### src/rtl/rom_bist_misr_ctrl_if.sv
// Bundle between the ROM BIST initiator and the wrapper BIST plane / DFX status logic.
// BIST_SIG_OUT exists only when ROM_BIST_SIG_OUT_EN is defined.
interface rom_bist_misr_ctrl_if #(
    parameter int ROM_ADDR = 11,
    parameter int ROM_BITS = 32
);
    logic                BIST_START;
    logic [ROM_BITS-1:0] BIST_EXP_SIG;
    logic [ROM_BITS-1:0] DATA_ROM_IN;
    logic                BIST_ROM_ENABLE;
    logic [ROM_ADDR-1:0] BIST_ADDR_ROM;
    logic                BIST_REN_ROM;
    logic                BIST_BUSY;
    logic                BIST_DONE;
    logic                BIST_PASS;
`ifdef ROM_BIST_SIG_OUT_EN
    logic [ROM_BITS-1:0] BIST_SIG_OUT;
`endif

    modport master (
`ifdef ROM_BIST_SIG_OUT_EN
        output BIST_SIG_OUT,
`endif
        input  BIST_START, BIST_EXP_SIG, DATA_ROM_IN,
        output BIST_ROM_ENABLE, BIST_ADDR_ROM, BIST_REN_ROM,
        output BIST_BUSY, BIST_DONE, BIST_PASS
    );

    modport slave (
`ifdef ROM_BIST_SIG_OUT_EN
        input  BIST_SIG_OUT,
`endif
        output BIST_START, BIST_EXP_SIG, DATA_ROM_IN,
        input  BIST_ROM_ENABLE, BIST_ADDR_ROM, BIST_REN_ROM,
        input  BIST_BUSY, BIST_DONE, BIST_PASS
    );
endinterface

### src/rtl/rom_bist_misr_ctrl.sv
// ROM MBIST initiator: settle, sweep all addresses one read per clock, MISR-compress, compare.
// Optional ROM_BIST_SIG_OUT_EN exposes the final MISR value on BIST_SIG_OUT.
//
// state     | meaning
// S_IDLE    | waiting for BIST_START, BIST plane released
// S_SETTLE  | BIST_ROM_ENABLE high, clock mux settling, no reads
// S_READ    | one read per cycle, address counter sweeping
// S_DRAIN   | reads finished, waiting for in-flight data
// S_COMPARE | MISR compared against BIST_EXP_SIG
// S_DONE    | result valid, BIST_START begins a new run
module rom_bist_misr_ctrl #(
    parameter int                  ROM_ADDR   = 11,
    parameter int                  ROM_WORDS  = 2048,
    parameter int                  ROM_BITS   = 32,
    parameter int                  RD_LATENCY = 1,
    parameter int                  SETTLE_CYC = 4,
    parameter logic [ROM_BITS-1:0] MISR_POLY  = 32'h04C11DB7,
    parameter logic [ROM_BITS-1:0] MISR_SEED  = 32'h0
) (
    input logic                  BIST_CLK_ROM_IN,
    input logic                  BIST_RST_B_ROM_IN,
    rom_bist_misr_ctrl_if.master bus
);
    typedef enum logic [2:0] {
        S_IDLE, S_SETTLE, S_READ, S_DRAIN, S_COMPARE, S_DONE
    } state_t;

    state_t state_q, state_d;

    logic                  en_q, en_d, ren_q, ren_d, busy_q, busy_d, done_q, done_d;
    logic                  pass_q;
    logic [ROM_ADDR-1:0]   addr_q;
    logic [3:0]            settle_cnt_q;
    logic [2:0]            drain_cnt_q;
    logic [RD_LATENCY-1:0] vld_q;
    logic [ROM_BITS-1:0]   misr_q, misr_d;
    logic                  run_start, settle_last, addr_last, drain_last;

    assign run_start   = ((state_q == S_IDLE) || (state_q == S_DONE)) && bus.BIST_START;
    assign settle_last = (settle_cnt_q == 4'(SETTLE_CYC - 1));
    assign addr_last   = (addr_q == ROM_ADDR'(ROM_WORDS - 1));
    assign drain_last  = (drain_cnt_q == 3'(RD_LATENCY - 1));

    always_ff @(posedge BIST_CLK_ROM_IN or negedge BIST_RST_B_ROM_IN) begin
        if (!BIST_RST_B_ROM_IN) state_q <= S_IDLE;
        else                    state_q <= state_d;
    end

    always_comb begin
        state_d = state_q;
        case (state_q)
            S_IDLE, S_DONE: if (bus.BIST_START) state_d = S_SETTLE;
            S_SETTLE:       if (settle_last)    state_d = S_READ;
            S_READ:         if (addr_last)      state_d = S_DRAIN;
            S_DRAIN:        if (drain_last)     state_d = S_COMPARE;
            S_COMPARE:                          state_d = S_DONE;
            default:                            state_d = S_IDLE;
        endcase
    end

    // Outputs are decoded from the next state so the registers line up with the state they describe.
    always_comb begin
        en_d   = 1'b0;
        ren_d  = 1'b0;
        busy_d = 1'b0;
        done_d = 1'b0;
        case (state_d)
            S_SETTLE, S_DRAIN, S_COMPARE: begin
                en_d   = 1'b1;
                busy_d = 1'b1;
            end
            S_READ: begin
                en_d   = 1'b1;
                busy_d = 1'b1;
                ren_d  = 1'b1;
            end
            S_DONE:  done_d = 1'b1;
            default: ;
        endcase
    end

    always_ff @(posedge BIST_CLK_ROM_IN or negedge BIST_RST_B_ROM_IN) begin
        if (!BIST_RST_B_ROM_IN) begin
            en_q   <= 1'b0;
            ren_q  <= 1'b0;
            busy_q <= 1'b0;
            done_q <= 1'b0;
        end else begin
            en_q   <= en_d;
            ren_q  <= ren_d;
            busy_q <= busy_d;
            done_q <= done_d;
        end
    end

    // Galois MISR step; the shifted-out MSB only selects the polynomial.
    assign misr_d = ({misr_q[ROM_BITS-2:0], 1'b0} ^ (misr_q[ROM_BITS-1] ? MISR_POLY : '0))
                    ^ bus.DATA_ROM_IN;

    always_ff @(posedge BIST_CLK_ROM_IN or negedge BIST_RST_B_ROM_IN) begin
        if (!BIST_RST_B_ROM_IN) begin
            addr_q       <= '0;
            settle_cnt_q <= '0;
            drain_cnt_q  <= '0;
            vld_q        <= '0;
            misr_q       <= MISR_SEED;
            pass_q       <= 1'b0;
        end else begin
            vld_q[0] <= ren_q;
            for (int i = 1; i < RD_LATENCY; i++) vld_q[i] <= vld_q[i-1];

            if (run_start) begin
                addr_q       <= '0;
                settle_cnt_q <= '0;
                drain_cnt_q  <= '0;
                misr_q       <= MISR_SEED;
                pass_q       <= 1'b0;
            end else begin
                if (vld_q[RD_LATENCY-1]) misr_q <= misr_d;
                case (state_q)
                    S_SETTLE:  if (!settle_last) settle_cnt_q <= settle_cnt_q + 4'd1;
                    S_READ:    if (!addr_last)   addr_q       <= addr_q + ROM_ADDR'(1);
                    S_DRAIN:   if (!drain_last)  drain_cnt_q  <= drain_cnt_q + 3'd1;
                    S_COMPARE: pass_q <= (misr_q == bus.BIST_EXP_SIG);
                    default:   ;
                endcase
            end
        end
    end

`ifdef ROM_BIST_SIG_OUT_EN
    logic [ROM_BITS-1:0] sig_q;

    always_ff @(posedge BIST_CLK_ROM_IN or negedge BIST_RST_B_ROM_IN) begin
        if (!BIST_RST_B_ROM_IN)        sig_q <= MISR_SEED;
        else if (run_start)            sig_q <= MISR_SEED;
        else if (state_q == S_COMPARE) sig_q <= misr_q;
    end

    assign bus.BIST_SIG_OUT = sig_q;
`endif

    assign bus.BIST_ROM_ENABLE = en_q;
    assign bus.BIST_ADDR_ROM   = addr_q;
    assign bus.BIST_REN_ROM    = ren_q;
    assign bus.BIST_BUSY       = busy_q;
    assign bus.BIST_DONE       = done_q;
    assign bus.BIST_PASS       = pass_q;
endmodule
### src/flat_wrapper.sv
// flat-port wrapper written by rule: the top's interface ports become plain ports
module rom_bist_misr_ctrl_flat 
#(
    parameter int                  ROM_ADDR   = 11,
    parameter int                  ROM_WORDS  = 2048,
    parameter int                  ROM_BITS   = 32,
    parameter int                  RD_LATENCY = 1,
    parameter int                  SETTLE_CYC = 4,
    parameter logic [ROM_BITS-1:0] MISR_POLY  = 32'h04C11DB7,
    parameter logic [ROM_BITS-1:0] MISR_SEED  = 32'h0
)
  (BIST_CLK_ROM_IN, BIST_RST_B_ROM_IN, bus_BIST_START, bus_BIST_EXP_SIG, bus_DATA_ROM_IN, bus_BIST_ROM_ENABLE, bus_BIST_ADDR_ROM, bus_BIST_REN_ROM, bus_BIST_BUSY, bus_BIST_DONE, bus_BIST_PASS);
  rom_bist_misr_ctrl_if #(.ROM_ADDR(ROM_ADDR), .ROM_BITS(ROM_BITS)) bus_i ();
  input logic BIST_CLK_ROM_IN;
  input logic BIST_RST_B_ROM_IN;
  input wire logic [$bits(bus_i.BIST_START)-1:0] bus_BIST_START;
  input wire logic [$bits(bus_i.BIST_EXP_SIG)-1:0] bus_BIST_EXP_SIG;
  input wire logic [$bits(bus_i.DATA_ROM_IN)-1:0] bus_DATA_ROM_IN;
  output wire logic [$bits(bus_i.BIST_ROM_ENABLE)-1:0] bus_BIST_ROM_ENABLE;
  output wire logic [$bits(bus_i.BIST_ADDR_ROM)-1:0] bus_BIST_ADDR_ROM;
  output wire logic [$bits(bus_i.BIST_REN_ROM)-1:0] bus_BIST_REN_ROM;
  output wire logic [$bits(bus_i.BIST_BUSY)-1:0] bus_BIST_BUSY;
  output wire logic [$bits(bus_i.BIST_DONE)-1:0] bus_BIST_DONE;
  output wire logic [$bits(bus_i.BIST_PASS)-1:0] bus_BIST_PASS;
  assign bus_i.BIST_START = bus_BIST_START;
  assign bus_i.BIST_EXP_SIG = bus_BIST_EXP_SIG;
  assign bus_i.DATA_ROM_IN = bus_DATA_ROM_IN;
  assign bus_BIST_ROM_ENABLE = bus_i.BIST_ROM_ENABLE;
  assign bus_BIST_ADDR_ROM = bus_i.BIST_ADDR_ROM;
  assign bus_BIST_REN_ROM = bus_i.BIST_REN_ROM;
  assign bus_BIST_BUSY = bus_i.BIST_BUSY;
  assign bus_BIST_DONE = bus_i.BIST_DONE;
  assign bus_BIST_PASS = bus_i.BIST_PASS;
  rom_bist_misr_ctrl #(.ROM_ADDR(ROM_ADDR), .ROM_WORDS(ROM_WORDS), .ROM_BITS(ROM_BITS), .RD_LATENCY(RD_LATENCY), .SETTLE_CYC(SETTLE_CYC), .MISR_POLY(MISR_POLY), .MISR_SEED(MISR_SEED)) u_core (.BIST_CLK_ROM_IN(BIST_CLK_ROM_IN), .BIST_RST_B_ROM_IN(BIST_RST_B_ROM_IN), .bus(bus_i));
endmodule
### config.mk
export PLATFORM = ihp-sg13g2
export DESIGN_NAME = rom_bist_misr_ctrl_flat
export DESIGN_NICKNAME = d
export VERILOG_FILES = /design/src/rtl/rom_bist_misr_ctrl_if.sv /design/src/rtl/rom_bist_misr_ctrl.sv /design/src/flat_wrapper.sv
export SDC_FILE = /design/constraint.sdc
export NUM_CORES = 1
export LEC_CHECK = 0
export BUFFER_PORTS_ARGS = -buffer_cell sg13g2_buf_2
export CAP_MARGIN = 10
export CORE_MARGIN = 25
export CORE_UTILIZATION = 34
export CTS_CLUSTER_DIAMETER = 200
export DETAILED_ROUTE_END_ITERATION = 16
export GPL_ROUTABILITY_DRIVEN = 0
export PLACE_DENSITY_LB_ADDON = 0.08
export SLEW_MARGIN = 20
export SYNTH_ARGS = -nofsm -noshare
export SYNTH_HDL_FRONTEND = slang
export SYNTH_SLANG_ARGS = --single-unit
export TNS_END_PERCENT = 50
### constraint.sdc
create_clock -name BIST_CLK_ROM_IN -period 1.45 [get_ports BIST_CLK_ROM_IN]
set_input_delay 0 -clock BIST_CLK_ROM_IN [delete_from_list [all_inputs] [get_ports BIST_CLK_ROM_IN]]
set_output_delay 0 -clock BIST_CLK_ROM_IN [all_outputs]
set_load 0.005 [all_outputs]
[Yosys cells after proc, flatten, opt, wreduce, memory -nomap -nowiden]
Cells that the tools add are included.
Cells by class
  $add $sub $neg: 3
  multiply operators: 0
  div/mod/pow operators: 0
  magnitude comparators: 0
  equal/unequal tests: 16
  shift-type cells: 0
  multiplexer cells: 22
  bitwise logic cells: 2
  reductions and logical operators: 14
Operators by type and width (number)
  32-bit 2-to-1 mux: 2
  32-bit bitwise XOR: 2
  11-bit 2-to-1 mux: 3
  32-bit equality test: 1
  27-bit 2-to-1 mux: 1
  3-bit 2-to-1 mux: 7
  3-bit one-hot mux with 5 select lines: 1
  3-bit by 2-bit equality test with 1-bit output (second input constant): 4
  3-bit equality test (second input constant): 4
  4-bit 2-to-1 mux: 3
  11-bit by 1-bit adder with 11-bit output (second input constant): 1
  11-bit equality test (second input constant): 1
  2-bit nonzero test: 5
  3-bit by 1-bit equality test with 1-bit output (second input constant): 2
  3-bit zero test: 2
  2-bit by 1-bit inequality test with 1-bit output (second input constant): 3
  2-bit AND reduction: 3
  1-bit 2-to-1 mux: 5
  4-bit by 1-bit adder with 4-bit output (second input constant): 1
  4-bit by 2-bit equality test with 1-bit output (second input constant): 1
  4-bit OR reduction: 1
  3-bit by 1-bit adder with 3-bit output (second input constant): 1
  2-bit OR reduction: 1
  1-bit logical AND: 1
  1-bit logical OR: 1
Storage, ports and cells
  flip-flop bits (word level): 58
  bits in latches: 0
  RAM bits: 0
  memory bits (read-only): 0
  input port bits: 67
  output and inout port bits: 16
  word-level logic and storage cells: 67
  memories kept: 0

[Depth between registers and ports, before layout]
Gate-level depths: netlist (run 1).
  word-level depth: 6
  gate-level depth with buffers: 6
  depth with buffers taken out: 5

[Worst setup path after synthesis (run 1)]
OpenSTA, ideal clock, no wires.
  kind: reg-to-reg
  start point: register u_core.addr_q[0], in the netlist u_core.bus.BIST_ADDR_ROM[0]
  end point: register u_core.addr_q[6], in the netlist u_core.bus.BIST_ADDR_ROM[6]
  library setup time: 124 ps
  arrival time: 836 ps
  data required time: 1326 ps
  path slack: 490 ps
  stages on the path, launching flop included: 6
  path buffers: 0
  clock period less this slack: 960 ps
  cells stage by stage: dfrbpq_1 and4_2 nand2_2 nor4_1 xnor2_1 nor2_1
Between the ends
  cells in the longest elaborated chain, start to end: 4
  elaborated cells on any way between the ends: 7
  classes of those cells: add/sub (1); eq/ne (2); mux (3); reduce/logical (1)
Ends and longest elaborated chain
  from (decl): RTL line rom_bist_misr_ctrl.sv:32  | logic [ROM_ADDR-1:0] addr_q;
  from (signal assigned): RTL line rom_bist_misr_ctrl.sv:122  | S_READ: if (!addr_last) addr_q <= addr_q + ROM_ADDR'(1);
  11-bit by 1-bit adder with 11-bit output: RTL line rom_bist_misr_ctrl.sv:122
  11-bit 2-to-1 mux: RTL line rom_bist_misr_ctrl.sv:122
  11-bit 2-to-1 mux: RTL line rom_bist_misr_ctrl.sv:120  | case (state_q)
  11-bit 2-to-1 mux: RTL line rom_bist_misr_ctrl.sv:112  | if (run_start) begin
Parallel ways exist; a longest one is shown, timed or not. The select of a mux whose other input is x is not followed.
A chain may end at the register's enable or synchronous reset.

[Final worst setup path (run 1)]
  start point: register u_core.state_q[0]
  end point: register u_core.misr_q[7]
Between the ends
  cells in the longest elaborated chain, start to end: 4
  elaborated cells on any way between the ends: 6
  classes of those cells: eq/ne (1); mux (1); reduce/logical (4)
Ends and longest elaborated chain
  from (decl): RTL line rom_bist_misr_ctrl.sv:28  | state_t state_q, state_d;
  from (signal assigned): RTL line rom_bist_misr_ctrl.sv:46  | else state_q <= state_d;
  3-bit equality test or 3-bit zero test (tied branches): RTL line rom_bist_misr_ctrl.sv:39  | assign run_start = ((state_q == S_IDLE) || (state_q == S_DONE)) && bus.BIST_START;
  1-bit logical OR (*): RTL line rom_bist_misr_ctrl.sv:39
  1-bit logical AND (*): RTL line rom_bist_misr_ctrl.sv:39
  32-bit 2-to-1 mux or 2-bit nonzero test (tied branches)
  to (signal assigned): RTL line rom_bist_misr_ctrl.sv:119  | if (vld_q[RD_LATENCY-1]) misr_q <= misr_d;
  to (decl): RTL line rom_bist_misr_ctrl.sv:36  | logic [ROM_BITS-1:0] misr_q, misr_d;
Every way passes the cells marked *; elsewhere a longest branch is shown, timed or not.

==> summary.md, run 1 <==
| Metric | Value |
|---|---|
| Initial Util | 0.3558 |
| Hold Crit Class | input port to register |
| Pwr dens | ~690 mW/mm^2 |
| Critical Path Source Type | register |
| Leakage dissipation | 0.6159 uW |
| Most used DFF post-synth | dfrbpq_1 |
| Rows | 34 |
| I/O Buffers | between 80 and 90 |
| CP endpoint kind | register |
| Status | finished, violations left |
| DR vias/cell | approximately 5.4 |
| Mapped Area | between 0.006 and 0.007 sq mm |
| HP Start | bus_BIST_EXP_SIG[27] |
| DIE AREA | ~0.034 sq mm |
| MaxCap Viol Count | 0 |
| Die Wd | approximately 180 um |
| Post_cts resized | 0 |
| Post-Place Cells | 470 |
| YS warnings | 1 |
| DR WL/cell | between 20 and 30 um |
| Area Overhead vs Synth | 28.68% |
| First-pass GRT wire length | approximately 21000 um |
| Violated checks | max-fanout violations |
| GRT overflow | 0 |
| Worst reg-to-reg path cell count | 5 |
| I/O pin total | 83 |
| Post-DP HPWL | approximately 11000 um |
| Core footprint | approximately 0.017 sq mm |
| WP data required | roughly 1.7 ns |
| Die height | roughly 180 um |
| Worst skew pair latency | 0.33 ns |
| NumNets Final | 584 |
| Initial antenna violation count | 0 |
| 1st-iter DRT viols | approximately 150 |
| Pin count of the biggest net entering global routing | 17 |
| Syn_nets | 436 |
| RR Startpoint | u_core.state_q[0] |
| Diodes inserted | 0 |
| Reg2reg setup slack | around 0.22 ns |
| Reg2reg end | u_core.misr_q[7] |
| WS Path Type | register to register |
| Vias in the first global route | a little over 3000 |
| Root Buffer | buf_4 |
| Via count | ~2800 |
| Clock transition at path regs | roughly 0.030 ns |
| Commonest non-fill, non-tap cells in the layout | 87 x buf_2, 85 x xnor2_1, 58 x dfrbpq_1, 53 x nor2_1, 32 x buf_1 |
| Final core occ | 0.4578 |
| Hold endpoint | u_core.bus.BIST_PASS |
| Setup_tns | 0 ns |
| Slew headroom | 0.8873 |
| TritonCTS Sinks | between 50 and 60 |
| Hold path depth | 6 |
| Achievable Freq | slightly above 800 MHz |
| CTS tree | done |
| CP Max Fanout | 8 |
| Peak VDD IR | between 0.015 and 0.02 V |
| Final Skew | between 0.002 and 0.003 ns |
| Total CTS buffers | 17 |
| Syn avg cell area | about 16 sq um |
| Final period utilization | 0.8462 |
| Synth cell types | 30 |
| Max-slew violation count | 0 |
| Layout cell share with drive strength beyond 1 | 0.2111 |
| Seq cells post-synth | 58 |
| Least-Margin Pin Slew | 0.2825 ns |
| Total Wirelength | around 13000 um |
| H-tree Lvls | 4 |
| Setup-failing EPs final | 0 |
| Final min period | between 1 and 1.5 ns |
| Pre-antenna DRT Iters | 4 |
| Final Hold Violating Endpoints | 0 |
| DRC errors left | 0 |
| Most common cell after layout, fill and taps aside | buf_2 |
| Routed Antenna Nets | 0 |
| Mapped Cells | 369 |
| Num tapcells | 0 |
| RSZ-0062 raised after global routing | false |
| Pins over their fanout limit | 1 |
| Post-synthesis sequential area ratio | 0.4673 |
| Critical Path AT | approximately 1.4 ns |
| Setup Fix Bufs, Post-CTS | 0 |
| Gr usage total | 0.05525 |
| Final cell count without fillers | about 520 |
| Maximum buffer depth of the clock tree | 2 |
[cell usage after synthesis (2+ instances only)]
cell type,count,area share
xnor2_1,85,0.20
dfrbpq_1,58,0.47
nor2_1,53,0.063
nand2_1,30,0.036
o21ai_1,24,0.036
a21oi_1,22,0.033
nor2b_1,18,0.027
buf_1,13,0.016
nand4_1,12,0.021
nor3_1,7,0.010
inv_1,6,0.0054
nand3_1,6,0.0090
nor4_1,6,0.011
xor2_1,5,0.012
buf_2,3,0.0045
nand2b_1,3,0.0045
or3_1,3,0.0063
nor4_2,2,0.0072
or2_1,2,0.0030
[where the power goes]
part / total (uW) / switching (uW) / internal [uW]
combinational: 1270 / 661 / 612
clock: 1320 / 480 / 841
sequential: 2770 / 180 / 2590
total: 5360 / 1320 / 4040
[state kept, by name, summed over array words and instances, names as in the netlist]
name,flops
u_core.bus.BIST_ADDR_ROM,11
u_core.bus.BIST_BUSY,1
u_core.bus.BIST_DONE,1
u_core.bus.BIST_PASS,1
u_core.bus.BIST_REN_ROM,1
u_core.drain_cnt_q,3
u_core.misr_q,32
u_core.settle_cnt_q,4
u_core.state_q,3
u_core.vld_q,1
[worst max-delay path, cell delays in order (launching register included)]
cell      delay [ns]
dfrbpq_1        0.24
nor2b_2         0.14
nor3_1          0.26
buf_2           0.20
buf_1           0.19
nor2_1          0.08
[per-stage QoR]
stage | power, uW | hold slack, ns | cell area, sq um | worst slack (ns)
after floorplan | 3619 | 0.08803 | 6080 | 0.4903
after global placement | 4018 | 0.2287 | 6927 | 0.2355
after detailed placement | 4035 | 0.2129 | 6942 | 0.1872
after CTS | 5423 | 0.004172 | 7824 | 0.1831
after global routing | 5678 | 0.005819 | 7824 | 0.06734
final | 5364 | 0.01140 | 7824 | 0.2230
[how the worst max path moves through the flow]
stage                                      startpoint                          end  slack (ns)  cells past startpoint
final                               u_core.state_q[0]             u_core.misr_q[7]        0.22                      5
after global routing                u_core.state_q[0]            u_core.misr_q[15]        0.07                      5
after CTS                           u_core.state_q[0]             u_core.misr_q[7]        0.18                      5
after detailed placement            u_core.state_q[0]             u_core.misr_q[5]        0.19                      5
after global placement              u_core.state_q[0]             u_core.misr_q[1]        0.24                      5
after floorplan           u_core.bus.BIST_ADDR_ROM[0]  u_core.bus.BIST_ADDR_ROM[6]        0.49                      5
[final cells by class]
type	count	area (sq um)
fillers	1080	9264
clock buffers	17	391.9
multi-input cells	287	3046
clock inverters	6	32.66
flip-flops and latches	58	2841
repair buffers	147	1479
inverters	6	32.66
[logic make-up after synthesis]
| kind of cell | after synthesis | synth area share |
|---|---|---|
| mux | 1 | 0.002984 |
| buf+inv | 24 | 0.03163 |
| compound gates | 47 | 0.07073 |
| xor+xnor | 90 | 0.2149 |
| simple gates | 149 | 0.2125 |
| flops | 58 | 0.4673 |
[per-layer routing]
metal / track usage / wire length (um)
Metal5: 0 / 0
Metal4: 0 / 86
Metal3: 0.08940 / 6000
Metal2: 0.1367 / 7333
[repair_timing]
item | in CTS | in global routing
endpoints found under the setup margin | 0 | 0
hold buffers | 28 | 0
hold endpoints to repair | 33 | 0
(Power assumes the default switching activity.)
==> inputs of run 2 (changes only) <==
==> constraint.sdc (replaced) <==
create_clock -name BIST_CLK_ROM_IN -period 1 [get_ports BIST_CLK_ROM_IN]
set_input_delay 0 -clock BIST_CLK_ROM_IN [delete_from_list [all_inputs] [get_ports BIST_CLK_ROM_IN]]
set_output_delay 0 -clock BIST_CLK_ROM_IN [all_outputs]
set_load 0.005 [all_outputs]
==> run 2 against run 1 <==
Against the previous run: the flow finishes with violations (max-fanout violations, negative setup slack); wire length is 3.9% higher; sequential share of layout area is 2.4 points lower; final cell count is 9.4% higher; highest routed layer unchanged; clock power increased by 45%; cell area increased by 7.7%; flip-flop and latch count stayed put; largest cell class unchanged; count of clock-buffer cells in the layout did not move; via count is 4.9% higher; critical path type unchanged.
==> summary.md, run 2 (synthesis gave the netlist of run 1 again) <==
| Metric | Value |
|---|---|
| DR vias/cell | between 5 and 6 |
| Slew headroom | 0.9026 |
| Initial antenna violation count | 0 |
| Root Buffer | buf_4 |
| WS Path Type | register to register |
| Area Overhead vs Synth | 38.56% |
| TritonCTS Sinks | between 50 and 60 |
| Commonest non-fill, non-tap cells in the layout | 100 x buf_2, 85 x xnor2_1, 62 x buf_1, 51 x nor2_1, 49 x dfrbpq_1 |
| Metal3 Usage GRT | 0.08807 |
| GRT Max-Usage Layer | Metal2 |
| Critical Path Source Type | register |
| GR Layer Usage Metal2 | 0.1471 |
| First-pass GRT wire length | 21450 um |
| Gr usage total | 0.05714 |
| Least-Margin Pin Slew | 0.2442 ns |
| 1st-iter DRT viols | 167 |
| DRC errors left | 0 |
| Final min period | just over 1 ns |
| Die Wd | about 180 um |
| Max-slew violation count | 0 |
| Pwr dens | 977.8 mW/mm^2 |
| Layout cell share with drive strength beyond 1 | 0.2754 |
| Achievable Freq | 991.7 MHz |
| Pin count of the biggest net entering global routing | 17 |
| CP Max Fanout | 7 |
| Pre-antenna DRT Iters | 4 |
| Largest register by flop count | u_core.misr_q |
| Setup-failing EPs final | 1 |
| Total CTS buffers | 17 |
| Routed Antenna Nets | 0 |
| Final Hold Violating Endpoints | 0 |
| Worst setup startpoint | u_core.state_q[0] |
| I/O Buffers | 82 |
| Vias in the first global route | between 3000 and 4000 |
| Diodes inserted | 0 |
| Most common cell after layout, fill and taps aside | buf_2 |
| Final period utilization | 1.008 |
| Hold Crit Class | input port to register |
| Max reg flops | 32 |
| Design Power | a little over 8000 uW |
| H-tree Lvls | 4 |
| Pins over their fanout limit | 1 |
| Clock transition at path regs | around 0.030 ns |
| Worst skew pair latency | ~0.33 ns |
| Post-DP HPWL | 11300 um |
| Core footprint | 0.01709 sq mm |
| Status | finished, violations left |
| Post-route setup slack | -0.008329 ns |
| Via count | 2973 |
| Worst slack, placed | -0.07063 ns |
| DR WL/cell | ~24 um |
| DIE AREA | 0.03375 sq mm |
| CTS tree | done |
| Final core occ | 0.4930 |
| Die height | 183.7 um |
| Total Wirelength | around 14000 um |
| Metal4 Use GR | 0 |
| GRT overflow | 0 |
| CP endpoint kind | register |
| MaxCap Viol Count | 0 |
| HP Start | bus_BIST_EXP_SIG[15] |
| Peak VDD IR | between 0.015 and 0.02 V |
| Leakage dissipation | ~0.6 uW |
| I/O pin total | a little over 80 |
| WP data required | 1.21 ns |
| RR Startpoint | u_core.state_q[0] |
| Final Skew | roughly 0.0042 ns |
| Initial Util | 0.3558 |
| Num tapcells | 0 |
| Violated checks | max-fanout violations, negative setup slack |
| Maximum buffer depth of the clock tree | 2 |
| Critical Path AT | 1.22 ns |
| NumNets Final | approximately 630 |
| Rows | 34 |
| RSZ-0062 raised after global routing | true |
[run 2: cell types whose count changed in the layout (fill, tap and decap cells not counted), moves of 5 or more]
cell | previous run | this run
buf_1 | 32 | 62
buf_2 | 87 | 100
dfrbpq_1 | 58 | 49
dfrbpq_2 | 0 | 9
nor4_1 | 6 | 0
nor4_2 | 2 | 8
buf_8 | 16 | 21
[run 2: worst paths after layout]
| check | to | slack [ns] | cells after the start |
|---|---|---|---|
| worst min register to register | u_core.vld_q | 0.23 | 0 |
| worst max-delay path | u_core.bus.BIST_ADDR_ROM[6] | -0.008 | 7 |
| worst min-delay path | u_core.bus.BIST_PASS | 0.01 | 6 |
| max in group asynchronous | u_core.bus.BIST_ADDR_ROM[4] | 0.38 | 4 |
| min in group asynchronous | u_core.misr_q[10] | 0.28 | 2 |
| worst max register to register | u_core.bus.BIST_ADDR_ROM[6] | -0.008 | 7 |
[run 2: critical path, stage by stage, from the launching register on]
cell and delay [ns]:
dfrbpq_1 0.19, buf_8 0.09, nor2_2 0.08, nand2_1 0.07, buf_4 0.11, nor4_2 0.18, xnor2_1 0.13, nor2_1 0.05
[run 2: timing repair]
action / in CTS / in global routing
resized for setup: 9 / 33
endpoints found under the hold margin: 27 / 0
setup buffers: 4 / 4
pin swaps: 6 / 14
hold buffers: 25 / 0
endpoints found under the setup margin: 43 / 47
[run 2: cell type report]
type,count,area (sq um)
Sequential cell,58,2858
Multi-Input combinational cell,287,3168
Clock buffer,17,391.9
Fill cell,1028,8664
Clock inverter,6,32.66
Timing Repair Buffer,196,1941
Inverter,6,32.66
[run 2: stage by stage]
step | std cells | TNS, ns | hold WS [ns] | instance area [sq um]
2_1_floorplan | 369 | 0 | 0.08803 | 6080
3_3_place_gp | 515 | -0.01070 | 0.2271 | 7343
3_5_place_dp | 515 | -1.674 | 0.2288 | 7343
4_1_cts | 567 | -0.008059 | 0.005412 | 8275
5_1_grt | 570 | -0.5703 | 0.02027 | 8424
6_report | 570 | -0.008329 | 0.01053 | 8424
[run 2: power by group]
group,switching [uW],internal [uW]
registers,198,3760
logic,1160,1200
clock network,700,1220
[run 2: per-layer routing]
layer	part of all wire	vias up	wire length, um
Metal1	-	1664	-
Metal2	0.56	1285	7806
Metal3	0.43	24	6001
Metal4	0.0098	0	137
Metal5	0	-	0
